`config.mk`:
```
export PLATFORM = asap7
export DESIGN_NAME = midi_voice_allocator_flat
export DESIGN_NICKNAME = d
export VERILOG_FILES = /design/src/rtl/midi_voice_allocator_if.sv /design/src/rtl/midi_voice_allocator.sv /design/src/flat_wrapper.sv
export SDC_FILE = /design/constraint.sdc
export NUM_CORES = 1
export LEC_CHECK = 0
export BUFFER_PORTS_ARGS = -buffer_cell BUFx2_ASAP7_75t_R
export CAP_MARGIN = 25
export CORE_MARGIN = 1
export CORE_UTILIZATION = 57
export CORNER = TC
export CTS_BUF_LIST = BUFx8_ASAP7_75t_R
export CTS_CLUSTER_DIAMETER = 10
export DETAILED_ROUTE_END_ITERATION = 8
export GPL_TIMING_DRIVEN = 0
export MAX_ROUTING_LAYER = M5
export PLACE_DENSITY = 0.82
export RECOVER_POWER = 25
export SYNTH_ARGS = -nofsm -noshare
export SYNTH_HDL_FRONTEND = slang
export SYNTH_SLANG_ARGS = --single-unit
```
`constraint.sdc`:
```
# times in ps, capacitances in fF
create_clock -name i_clk -period 490 [get_ports i_clk]
set_input_delay 49 -clock i_clk [delete_from_list [all_inputs] [get_ports i_clk]]
set_output_delay 49 -clock i_clk [all_outputs]
set_load 1 [all_outputs]
```
`src/rtl/midi_voice_allocator_if.sv`:
```
// Event and voice-bank signal bundle for the polyphonic voice allocator.
// The master side is the upstream parser and voice bank; the slave side is the allocator.
interface midi_voice_allocator_if #(
    parameter int NUM_VOICES = 8
);
    localparam int VIDX_W = $clog2(NUM_VOICES);

    logic                  i_evt_valid;
    logic                  o_evt_ready;
    logic                  i_evt_on;
    logic [6:0]            i_evt_note;
    logic [6:0]            i_evt_vel;
    logic                  i_panic;
    logic                  o_voice_wr;
    logic [VIDX_W-1:0]     o_voice_idx;
    logic [6:0]            o_voice_note;
    logic [6:0]            o_voice_vel;
    logic                  o_voice_gate;
    logic                  o_steal;
    logic [NUM_VOICES-1:0] o_active_mask;

    modport master (
        output i_evt_valid, i_evt_on, i_evt_note, i_evt_vel, i_panic,
        input  o_evt_ready, o_voice_wr, o_voice_idx, o_voice_note, o_voice_vel,
               o_voice_gate, o_steal, o_active_mask
    );

    modport slave (
        input  i_evt_valid, i_evt_on, i_evt_note, i_evt_vel, i_panic,
        output o_evt_ready, o_voice_wr, o_voice_idx, o_voice_note, o_voice_vel,
               o_voice_gate, o_steal, o_active_mask
    );
endinterface

```
`src/rtl/midi_voice_allocator.sv`:
```
// Polyphonic voice scheduler: serially scans the voice table per event and issues one
// configuration write (retrigger > free voice > steal oldest), plus an all-notes-off sweep.
module midi_voice_allocator #(
    parameter int NUM_VOICES = 8,
    parameter int AGE_W      = 8
) (
    input  logic                   i_clk,
    input  logic                   i_reset,
    midi_voice_allocator_if.slave  bus
);
    localparam int VIDX_W = $clog2(NUM_VOICES);
    localparam logic [VIDX_W-1:0] LAST_IDX = VIDX_W'(NUM_VOICES - 1);

    typedef enum logic [1:0] {IDLE, SCAN, WRITE, PANIC} state_t;

    state_t state, state_nxt;

    logic [NUM_VOICES-1:0] active;
    logic [6:0]            note_tab [NUM_VOICES];
    logic [AGE_W-1:0]      age_tab  [NUM_VOICES];

    logic              lat_on;
    logic [6:0]        lat_note;
    logic [6:0]        lat_vel;
    logic [VIDX_W-1:0] scan_idx;
    logic [VIDX_W-1:0] pan_idx;
    logic              match_found, free_found, old_found;
    logic [VIDX_W-1:0] match_idx, free_idx, old_idx;
    logic [AGE_W-1:0]  old_age;

    logic              voice_wr, voice_gate, steal;
    logic [VIDX_W-1:0] voice_idx;
    logic [6:0]        voice_note, voice_vel;

    logic              do_write;
    logic              steal_c;
    logic [VIDX_W-1:0] tgt_idx;

    function automatic logic [AGE_W-1:0] age_inc(input logic [AGE_W-1:0] a);
        return (&a) ? a : a + 1'b1;
    endfunction

    wire accept = (state == IDLE) && bus.i_evt_valid && !bus.i_panic;

    assign bus.o_evt_ready   = (state == IDLE) && !bus.i_panic;
    assign bus.o_voice_wr    = voice_wr;
    assign bus.o_voice_idx   = voice_idx;
    assign bus.o_voice_note  = voice_note;
    assign bus.o_voice_vel   = voice_vel;
    assign bus.o_voice_gate  = voice_gate;
    assign bus.o_steal       = steal;
    assign bus.o_active_mask = active;

    always_ff @(posedge i_clk or posedge i_reset) begin
        if (i_reset) state <= IDLE;
        else         state <= state_nxt;
    end

    always_comb begin
        state_nxt = state;
        if (bus.i_panic) begin
            state_nxt = PANIC;
        end else begin
            case (state)
                IDLE:    if (bus.i_evt_valid) state_nxt = SCAN;
                SCAN:    if (scan_idx == LAST_IDX) state_nxt = WRITE;
                WRITE:   state_nxt = IDLE;
                PANIC:   if (pan_idx == LAST_IDX) state_nxt = IDLE;
                default: state_nxt = IDLE;
            endcase
        end
    end

    // Target resolution from the candidates gathered during the scan
    always_comb begin
        do_write = 1'b0;
        steal_c  = 1'b0;
        tgt_idx  = match_idx;
        if (lat_on) begin
            do_write = 1'b1;
            if (match_found) begin
                tgt_idx = match_idx;
            end else if (free_found) begin
                tgt_idx = free_idx;
            end else begin
                tgt_idx = old_idx;
                steal_c = 1'b1;
            end
        end else if (match_found) begin
            do_write = 1'b1;
        end
    end

    // Event latch and scan candidates; reinitialised on every acceptance
    always_ff @(posedge i_clk) begin
        if (accept) begin
            lat_on      <= bus.i_evt_on && (bus.i_evt_vel != 7'd0);
            lat_note    <= bus.i_evt_note;
            lat_vel     <= bus.i_evt_vel;
            scan_idx    <= '0;
            match_found <= 1'b0;
            free_found  <= 1'b0;
            old_found   <= 1'b0;
            match_idx   <= '0;
            free_idx    <= '0;
            old_idx     <= '0;
            old_age     <= '0;
        end else if (state == SCAN) begin
            scan_idx <= scan_idx + 1'b1;
            if (active[scan_idx]) begin
                if (!match_found && note_tab[scan_idx] == lat_note) begin
                    match_found <= 1'b1;
                    match_idx   <= scan_idx;
                end
                if (!old_found || age_tab[scan_idx] > old_age) begin
                    old_found <= 1'b1;
                    old_age   <= age_tab[scan_idx];
                    old_idx   <= scan_idx;
                end
            end else if (!free_found) begin
                free_found <= 1'b1;
                free_idx   <= scan_idx;
            end
        end
        if (bus.i_panic)         pan_idx <= VIDX_W'(1);
        else if (state == PANIC) pan_idx <= pan_idx + 1'b1;
    end

    // Voice table and registered write port
    always_ff @(posedge i_clk or posedge i_reset) begin
        if (i_reset) begin
            active     <= '0;
            for (int v = 0; v < NUM_VOICES; v++) begin
                note_tab[v] <= '0;
                age_tab[v]  <= '0;
            end
            voice_wr   <= 1'b0;
            voice_idx  <= '0;
            voice_note <= '0;
            voice_vel  <= '0;
            voice_gate <= 1'b0;
            steal      <= 1'b0;
        end else begin
            voice_wr <= 1'b0;
            steal    <= 1'b0;
            if (bus.i_panic) begin
                active <= '0;
                for (int v = 0; v < NUM_VOICES; v++) age_tab[v] <= '0;
                voice_wr   <= 1'b1;
                voice_idx  <= '0;
                voice_note <= '0;
                voice_vel  <= '0;
                voice_gate <= 1'b0;
            end else if (state == PANIC) begin
                voice_wr   <= 1'b1;
                voice_idx  <= pan_idx;
                voice_note <= '0;
                voice_vel  <= '0;
                voice_gate <= 1'b0;
            end else if (state == WRITE && do_write) begin
                voice_wr   <= 1'b1;
                voice_idx  <= tgt_idx;
                voice_gate <= lat_on;
                steal      <= steal_c;
                if (lat_on) begin
                    voice_note        <= lat_note;
                    voice_vel         <= lat_vel;
                    active[tgt_idx]   <= 1'b1;
                    note_tab[tgt_idx] <= lat_note;
                    for (int v = 0; v < NUM_VOICES; v++) begin
                        if (VIDX_W'(v) == tgt_idx) age_tab[v] <= '0;
                        else if (active[v])        age_tab[v] <= age_inc(age_tab[v]);
                    end
                end else begin
                    voice_note      <= note_tab[tgt_idx];
                    voice_vel       <= '0;
                    active[tgt_idx] <= 1'b0;
                end
            end
        end
    end
endmodule
```
`src/flat_wrapper.sv`:
```
// flat-port wrapper written by rule: the top's interface ports become plain ports
module midi_voice_allocator_flat 
#(
    parameter int NUM_VOICES = 8,
    parameter int AGE_W      = 8
)
  (i_clk, i_reset, bus_i_evt_valid, bus_i_evt_on, bus_i_evt_note, bus_i_evt_vel, bus_i_panic, bus_o_evt_ready, bus_o_voice_wr, bus_o_voice_idx, bus_o_voice_note, bus_o_voice_vel, bus_o_voice_gate, bus_o_steal, bus_o_active_mask);
  midi_voice_allocator_if #(.NUM_VOICES(NUM_VOICES)) bus_i ();
  input  logic i_clk;
  input  logic i_reset;
  input wire logic [$bits(bus_i.i_evt_valid)-1:0] bus_i_evt_valid;
  input wire logic [$bits(bus_i.i_evt_on)-1:0] bus_i_evt_on;
  input wire logic [$bits(bus_i.i_evt_note)-1:0] bus_i_evt_note;
  input wire logic [$bits(bus_i.i_evt_vel)-1:0] bus_i_evt_vel;
  input wire logic [$bits(bus_i.i_panic)-1:0] bus_i_panic;
  output wire logic [$bits(bus_i.o_evt_ready)-1:0] bus_o_evt_ready;
  output wire logic [$bits(bus_i.o_voice_wr)-1:0] bus_o_voice_wr;
  output wire logic [$bits(bus_i.o_voice_idx)-1:0] bus_o_voice_idx;
  output wire logic [$bits(bus_i.o_voice_note)-1:0] bus_o_voice_note;
  output wire logic [$bits(bus_i.o_voice_vel)-1:0] bus_o_voice_vel;
  output wire logic [$bits(bus_i.o_voice_gate)-1:0] bus_o_voice_gate;
  output wire logic [$bits(bus_i.o_steal)-1:0] bus_o_steal;
  output wire logic [$bits(bus_i.o_active_mask)-1:0] bus_o_active_mask;
  assign bus_i.i_evt_valid = bus_i_evt_valid;
  assign bus_i.i_evt_on = bus_i_evt_on;
  assign bus_i.i_evt_note = bus_i_evt_note;
  assign bus_i.i_evt_vel = bus_i_evt_vel;
  assign bus_i.i_panic = bus_i_panic;
  assign bus_o_evt_ready = bus_i.o_evt_ready;
  assign bus_o_voice_wr = bus_i.o_voice_wr;
  assign bus_o_voice_idx = bus_i.o_voice_idx;
  assign bus_o_voice_note = bus_i.o_voice_note;
  assign bus_o_voice_vel = bus_i.o_voice_vel;
  assign bus_o_voice_gate = bus_i.o_voice_gate;
  assign bus_o_steal = bus_i.o_steal;
  assign bus_o_active_mask = bus_i.o_active_mask;
  midi_voice_allocator #(.NUM_VOICES(NUM_VOICES), .AGE_W(AGE_W)) u_core (.i_clk(i_clk), .i_reset(i_reset), .bus(bus_i));
endmodule
```
# Word level (Yosys, flattened, before mapping)
# Index checks and enable logic that the tools add are counted.
# W data, S select, Z words.
# classes
n_addsub,10
n_lt_le_gt_ge,7
n_eq_ne,25
mux,81
bitwise,9
reduce_logical,49
# ops
cell,count
$mux W64,4
$mux W8,30
$mux W7,13
$add A8 B1 Y8 const B,8
$reduce_and A8 Y1,8
$bwmux W56,1
$bmux W7 S3,2
$reduce_and A5 Y1,8
$ne A3 B2 Y1 const B,10
$reduce_bool A3 Y1,9
$bmux W8 S3,1
$demux W7 S3,1
$mux W3,6
$mux W1,16
$eq A3 B3 Y1 const A,4
$reduce_and A3 Y1,4
$and A8 B8 Y8,1
$ge A4 B4 Y1 const B,2
$gt A8 B8 Y1,1
$logic_and A1 B1 Y1,8
$lt A3 B4 Y1 const B,2
$mux W2,4
$not A3 Y4,2
$not A8 Y8,1
other kinds (24),35
# word_totals
ff_bits,191
out_inout_bits,29
elab_cells,217

# Logic depth before layout (Yosys ltp)
# Gate-level depths: netlist (run 1).
# logic_depth
ltp_word,13
ltp_mapped,13

# Least setup slack after synthesis (run 1)
# OpenSTA, ideal clock, no wires.
# synth_path
kind,register to register
start,register u_core.lat_on
end,register u_core.age_tab[21] (netlist name)
setup_time_ps,18.5
arrival_time_ps,387.2
required_time_ps,471.5
slack_ps,84.3
path_stages_with_launch,11
path_buffers,1
path_cell_list,DFFHQNx1 INVx2 BUFx3 AO21x1 OA21x2 OR3x1 OA211x2 OR4x1 OR3x1 XOR2x2 AND2x4
# synth_via
elab_chain_cells,7
elab_cells_between_ends,14
classes_between,eq/ne (2); mux (7); reduce/logical (5)
# synth_rtl
element,line_no,text
from (decl),midi_voice_allocator.sv:22,logic lat_on;
from (signal assigned),midi_voice_allocator.sv:97,lat_on <= bus.i_evt_on && (bus.i_evt_vel != 7'd0);
$mux W3,midi_voice_allocator.sv:79,if (lat_on) begin
$eq A3 B3 Y1,midi_voice_allocator.sv:171,if (VIDX_W'(v) == tgt_idx) age_tab[v] <= '0;
$mux W8,midi_voice_allocator.sv:171,
$mux W64,midi_voice_allocator.sv:165,if (lat_on) begin
$mux W64,midi_voice_allocator.sv:160,end else if (state == WRITE && do_write) begin
$mux W64,midi_voice_allocator.sv:154,end else if (state == PANIC) begin
$mux W64,midi_voice_allocator.sv:146,if (bus.i_panic) begin
"to (signal, indexed assignment)",midi_voice_allocator.sv:172,else if (active[v]) age_tab[v] <= age_inc(age_tab[v]);
to (decl),midi_voice_allocator.sv:20,logic [AGE_W-1:0] age_tab [NUM_VOICES];
# Parallel ways exist; a longest one is shown, timed or not. The select of a mux whose other input is x is not followed.
# A chain may end at the register's enable or synchronous reset.

# Worst setup path in the final report (run 1)
# Ends and elaborated chain as after synthesis.

==> qor.txt, run 1 <==
First-pass GRT wire length: 6080 um
R2R depth: 10
Max Fclk: 2.19 GHz
CP arrival: 505 ps
DRC: 0
Final period util: 0.931
Max FO, Critical Path: 10
Seq cells post-synth: 191
Vias: 12.5k
Crit path cell chain: INVx2 -> BUFx3 -> AO21x1 -> OA21x2 -> OR3x1 -> OA211x2 -> OR4x1 -> OR3x1 -> XOR2x2 -> AND2x4
Die W: 19.1 um
ANT cells: 0
Filler Cells Inserted: 1526
Hold Slack: 3.65 ps
CTS tree: done
Slowest-stage cell, CP: DFFHQNx1
Final Hold Fails: 0
Cell taking the most area after synthesis: DFFASRHQNx1
Hold path endpoint: u_core.lat_vel[1]
Final antenna-violating net count: 0
Pre-antenna DRT Iters: 4
Max_slew headroom: 0.301
Hold Path Class: input pin to register
Cells after synthesis: 1212
Min Tclk post-route: 456 ps
Worst slew pin tran: 224 ps
Share of cells above drive strength 1: 0.314
Asr flop ratio synth: 0.785
Routed wire per std cell: 2.55 um
Register Area: 68.8 sq um
Port bufs: 47
Status: finished clean
# Max-Cap Violations: 0
Layout area overhead: 11.3%
Vias in the first global route: 11.1k
Hold depth: 2
Top cells by area, synth: DFFASRHQNx1 (34%), DFFHQNx1 (7.2%), NAND2x1 (7.1%), OA211x2 (5.5%), AO21x1 (5.4%)
Layout net count: 1457
Vias/cell: 7.93
Worst Setup Path Type: register to register
Sequential element share of the synthesized area: 0.415
Cell area power density: 10100 nW/um^2
CTS clk-pin slew, worst paths: 18 ps
Initial Util: 0.582
CP Capture Type: register
Number of H-tree levels: 4
Slowest Stage Delay on Critical Path: 74 ps
Clock tree buffer depth: 2
RR Endpoint: u_core.age_tab[21]
Unrepaired setup endpoints after global routing: false
IO Pins: 48
Dpl ws: 49.3 ps
Final WS setup: 33.8 ps
Area occupied by multi-input gates: 85.7 sq um
Hold path start: bus_i_evt_vel[1]
R2R Path Start: u_core.lat_on
Gr usage total: 0.176
WP data required: 539 ps
Cell Area, Synth: 166 sq um
Post-synth top area share: 0.343
Postcts setup bufs: 0
Site Rows: 62
CTS root buf: BUFx8
Distinct cells, synth: 46
Starting DRT DRC Count: 456
Largest net degree at the start of global routing: 52
TritonCTS Buffers: 17
Most frequent cells after synthesis: DFFASRHQNx1 (150), NAND2x1 (134), AO21x1 (103)
Routed wire length: 4020 um
Area of the die: 363 sq um
Worst-Skew Late Latency: 68 ps
Area of the core: 285 sq um
CP Launch Type: register
Leakage dissipation: 149 nW
Peak supply drop: 5340 uV
# resized after CTS: 0
Setup-failing EPs final: 0
Main synth FF type: DFFASRHQNx1
Chip Height: 19.1 um
Worst path most repeated cell: OR3x1
GPL Wtd Cong: 0.708
Total grt overflow: 0
Cts hold-fix bufs: 6
Max Slew Vio Count: 0
Tot Pwr: 0.00187 W
Ys Warns: 1
R2r setup slk: 34 ps
Most frequent cell after synthesis: DFFASRHQNx1
DP HPWL: 2990 um
Worst Clk Skew: 5.70 ps
Average size of a mapped cell: 0.137 sq um
Clock tree sinks: 191
==> metrics by stage <==
step	cells	cell area [sq um]	utilization	TNS, ps
3_3_place_gp	1532	179	0.630	-14541
6_report	1575	185	0.648	0
5_1_grt	1575	185	0.648	0
4_1_cts	1573	185	0.650	0
3_5_place_dp	1535	181	0.634	0
2_1_floorplan	1361	172	-	0
==> sequential cells by signal (all words and copies together) (netlist names), 2 cells and up <==
signal	flops
u_core.bus.o_voice_note	7
u_core.pan_idx	3
u_core.bus.o_voice_vel	7
u_core.free_idx	3
u_core.old_idx	3
u_core.old_age	8
u_core.match_idx	3
u_core.state	2
u_core.bus.o_voice_idx	3
u_core.bus.o_active_mask	8
u_core.scan_idx	3
u_core.lat_note	7
u_core.note_tab	56
u_core.lat_vel	7
u_core.age_tab	64
==> metal layers <==
| layer | track usage | up-vias | wire (um) |
|---|---|---|---|
| M4 | 0.0329 | 103 | 501 |
| M2 | 0.300 | 6949 | 1280 |
| M3 | 0.295 | 939 | 2140 |
| M7 | - | - | 0 |
| M5 | 0.0250 | 0 | 90 |
| M1 | - | 4502 | - |
| M6 | - | 0 | 0 |
==> how the worst max path moves through the flow <==
stage                  startpoint                  to  slack [ps]  cells after the start
floorplan                 i_reset   u_core.age_tab[0]          34                      1
global placement          i_reset  u_core.age_tab[37]        -103                      2
detailed placement  u_core.lat_on  u_core.age_tab[21]          49                     10
CTS                 u_core.lat_on  u_core.age_tab[21]          39                     10
global route        u_core.lat_on  u_core.age_tab[21]          30                     10
finish              u_core.lat_on  u_core.age_tab[21]          34                     10
==> layout by cell type, fill, tap and decap left out, types with 4 or more instances in the layout <==
cell type	Yosys	routed
XOR2x2	15	15
AND4x1	17	17
AO33x2	5	5
AND3x1	37	37
INVx4	1	6
AND2x2	82	82
NAND2x1	134	134
DFFHQNx1	41	41
BUFx3	10	10
OA211x2	78	78
TIEHIx1	1	150
AOI211x1	4	4
BUFx2	54	111
BUFx12f	4	4
BUFx8	0	17
INVx1	98	102
AO32x1	9	9
OA21x2	56	56
AO21x1	103	103
OR4x1	18	18
AOI21x1	41	41
OAI21x1	58	58
NOR2x1	46	46
OR2x2	26	26
OAI22x1	11	11
XNOR2x2	9	9
INVx3	0	5
OR3x1	63	63
OA222x2	5	5
OA22x2	7	7
DFFASRHQNx1	150	150
==> critical path: cells and delay by family (launching register included) <==
| family | cells | cell delay (ps) |
|---|---|---|
| buf+inv | 2 | 53 |
| xor+xnor | 1 | 39 |
| compound gates | 3 | 107 |
| simple gates | 4 | 161 |
| flops | 1 | 74 |
==> cell families (layout without fill, tap and decap cells) <==
kind of cell / after synthesis / count (layout) / synth area share
flip-flops: 191 / 191 / 0.415
XOR/XNOR: 26 / 26 / 0.0253
adder cells (fa/ha/maj): 1 / 1 / 0.000791
AND/OR/NAND/NOR: 432 / 432 / 0.233
buffers and inverters: 176 / 266 / 0.0680
AO/OA/AOI/OAI: 385 / 385 / 0.257
other: 1 / 150 / 0.000264
==> cell type report <==
type,instances,share of cell area
repair buffers,58,0.0249
multi-input cells,844,0.464
flip-flops and latches,191,0.373
tie cells,150,0.0355
plain buffers,74,0.0360
inverters,102,0.0251
clock inverters,15,0.00561
clock buffers,17,0.0161
well taps,124,0.0196
==> power by group <==
part,internal (W),switching [W]
Combinational,0.000504,0.000580
Clock,0.000128,0.000166
Sequential,0.000438,0.0000525
Power figures use the tool's default switching activity.
==> inputs of run 2 (changes only) <==
--- a/config.mk
+++ b/config.mk
@@ -5,6 +5,7 @@
 export SDC_FILE = /design/constraint.sdc
 export NUM_CORES = 1
 export LEC_CHECK = 0
+export ABC_AREA = 1
 export BUFFER_PORTS_ARGS = -buffer_cell BUFx2_ASAP7_75t_R
 export CAP_MARGIN = 25
 export CORE_MARGIN = 1
==> constraint.sdc (replaced) <==
# times in ps, capacitances in fF
create_clock -name i_clk -period 500 [get_ports i_clk]
set_input_delay 50 -clock i_clk [delete_from_list [all_inputs] [get_ports i_clk]]
set_output_delay 50 -clock i_clk [all_outputs]
set_load 1 [all_outputs]
==> qor.txt, run 2 <==
Status: finished clean
Layout area overhead: 10.3%
Peak supply drop: 4820 uV
WP data required: 547 ps
Slowest Stage Delay on Critical Path: 79 ps
Min Tclk post-route: 422 ps
Layout net count: 1673
Final antenna-violating net count: 0
Largest net degree at the start of global routing: 46
CP Launch Type: register
Crit path cell chain: INVx2 -> NAND2x1 -> AND3x1 -> AOI21x1 -> INVx2 -> NAND2x2 -> NOR2x1 -> AO21x1 -> NOR2x2 -> INVx1 -> AND3x1 -> AO21x1
Area of the core: 319 sq um
IO Pins: 48
Main synth FF type: DFFASRHQNx1
Routed wire length: 4150 um
Initial Util: 0.574
Total grt overflow: 0
Area of the die: 396 sq um
Die W: 19.9 um
Sequential element share of the synthesized area: 0.377
DRC: 0
CP Capture Type: register
Setup-failing EPs final: 0
Final WS setup: 77.6 ps
Cell area power density: 12300 nW/um^2
CTS tree: done
Most common cell after layout, fill and taps aside: INVx1
Site Rows: 66
Port bufs: 46
Post-synth top area share: 0.311
CP top delay family: simple AND/OR/NAND/NOR gates
Asr flop ratio synth: 0.785
Setup tns final: 0 ps
Largest Register: u_core.age_tab
Share of cells above drive strength 1: 0.172
Worst slew pin tran: 254 ps
Final period util: 0.845
# resized after CTS: 0
Most frequent cells after synthesis: INVx1 (218), NOR2x1 (183), AO21x1 (160)
Dpl ws: 82.2 ps
Tot Pwr: 0.00248 W
Max_slew headroom: 0.207
Number of H-tree levels: 4
Average size of a mapped cell: 0.127 sq um
Post-route cell area: 202 sq um
Max Slew Vio Count: 0
Distinct cells, synth: 42
Worst Setup Path Type: register to register
Gr usage total: 0.168
Starting DRT DRC Count: 247
Vias in the first global route: 12.3k
Max FO, Critical Path: 8
Cell taking the most area after synthesis: DFFASRHQNx1
Most frequent cell after synthesis: INVx1
GPL Wtd Cong: 0.691
Hold path start: bus_i_evt_note[1]
R2R Path Start: u_core.free_found
Unrepaired setup endpoints after global routing: false
Top Registers: u_core.age_tab x64, u_core.note_tab x56
Clock tree buffer depth: 2
Vias: 13.4k
Worst-Skew Late Latency: 68 ps
Commonest non-fill, non-tap cells in the layout: INVx1 (221), NOR2x1 (183), AO21x1 (160)
Cells after synthesis: 1436
Placed Instance Area: 198 sq um
Final Hold Fails: 0
Max Fclk: 2.37 GHz
Seq cells post-synth: 191
Filler Cells Inserted: 1658
Top cells by area, synth: DFFASRHQNx1 (31%), NOR2x1 (8.8%), AO21x1 (7.7%), AOI21x1 (7.0%), DFFHQNx1 (6.5%)
TritonCTS Buffers: 17
Vias/cell: 7.44
Chip Height: 19.9 um
CTS root buf: BUFx8
CTS clk-pin slew, worst paths: 21 ps
Post-layout util: 0.633
Largest register FFs: 64
Routed wire per std cell: 2.30 um
Ys Warns: 1
DP HPWL: 3190 um
# Max-Cap Violations: 0
Leakage dissipation: 149 nW
CP arrival: 470 ps
Worst Clk Skew: 6.39 ps
ANT cells: 0
Pre-antenna DRT Iters: 4
Cell Area, Synth: 183 sq um
Slowest-stage cell, CP: DFFHQNx1
Buffers & Inverters on Critical Path: 3
Crit. Startpoint: u_core.free_found
Hold Path Class: input pin to register
First-pass GRT wire length: 6370 um
Clock tree sinks: 191
[run 2: path summary, 6_finish.rpt]
check	endpoint	slack [ps]	cells after the start
max in group asynchronous	u_core.age_tab[10]	148	5
min in group asynchronous	u_core.note_tab[22]	59	3
worst max-delay path	u_core.age_tab[11]	78	12
worst min-delay path	u_core.lat_note[1]	14	3
worst max register to register	u_core.age_tab[11]	78	12
worst min register to register	u_core.bus.o_voice_note[6]	57	1
[run 2: logic make-up after synthesis]
logic type / Yosys count / share of synthesized area
AND/OR/NAND/NOR: 484 / 0.253
flip-flops: 191 / 0.377
buffers and inverters: 288 / 0.0875
XOR/XNOR: 15 / 0.0132
other: 1 / 0.000239
AO/OA/AOI/OAI: 457 / 0.269
[run 2: layer usage]
layer  global-route usage  vias up  wire [um]
M1                      -     4999          -
M2                  0.281     7363       1370
M3                  0.284      905       2190
M4                 0.0305      111        434
M5                 0.0327        0        147
M6                      -        0          0
M7                      -        -          0
[run 2: what timing repair did]
action | in CTS | in global routing
hold buffers | 1 | 0
setup buffers | 0 | 0
hold endpoints to repair | 30 | 0
[run 2: power breakdown]
| group | internal (W) | leakage (nW) | switching (W) |
|---|---|---|---|
| registers | 0.000589 | 34.3 | 0.000123 |
| clock network | 0.000130 | 5.47 | 0.000173 |
| logic | 0.000560 | 109 | 0.000909 |
| total | 0.00128 | 149 | 0.00121 |
[run 2: stage by stage]
step	hold slack [ps]	instances
2_1_floorplan	55.8	1585
3_3_place_gp	57.8	1763
3_5_place_dp	57.4	1766
4_1_cts	11.0	1799
5_1_grt	10.5	1799
6_report	14.3	1799
[run 2: area by class of cell]
class                      instances  area (sq um)  area share
multi-input combinational        956          97.8       0.485
sequential                       191          68.8       0.341
inverter                         227          10.1      0.0502
tie                              150          6.56      0.0326
buffer                            61          5.86      0.0291
tap                              132          3.85      0.0191
timing repair buffer              50          3.65      0.0181
clock buffer                      17          2.97      0.0148
clock inverter                    15          1.88     0.00933
[run 2: worst min-delay path, delay by kind of cell]
family	cells	cell delay, ps
and+or+nand+nor	1	15
buffers and inverters	1	15
AOI/OAI and AO/OA	1	17
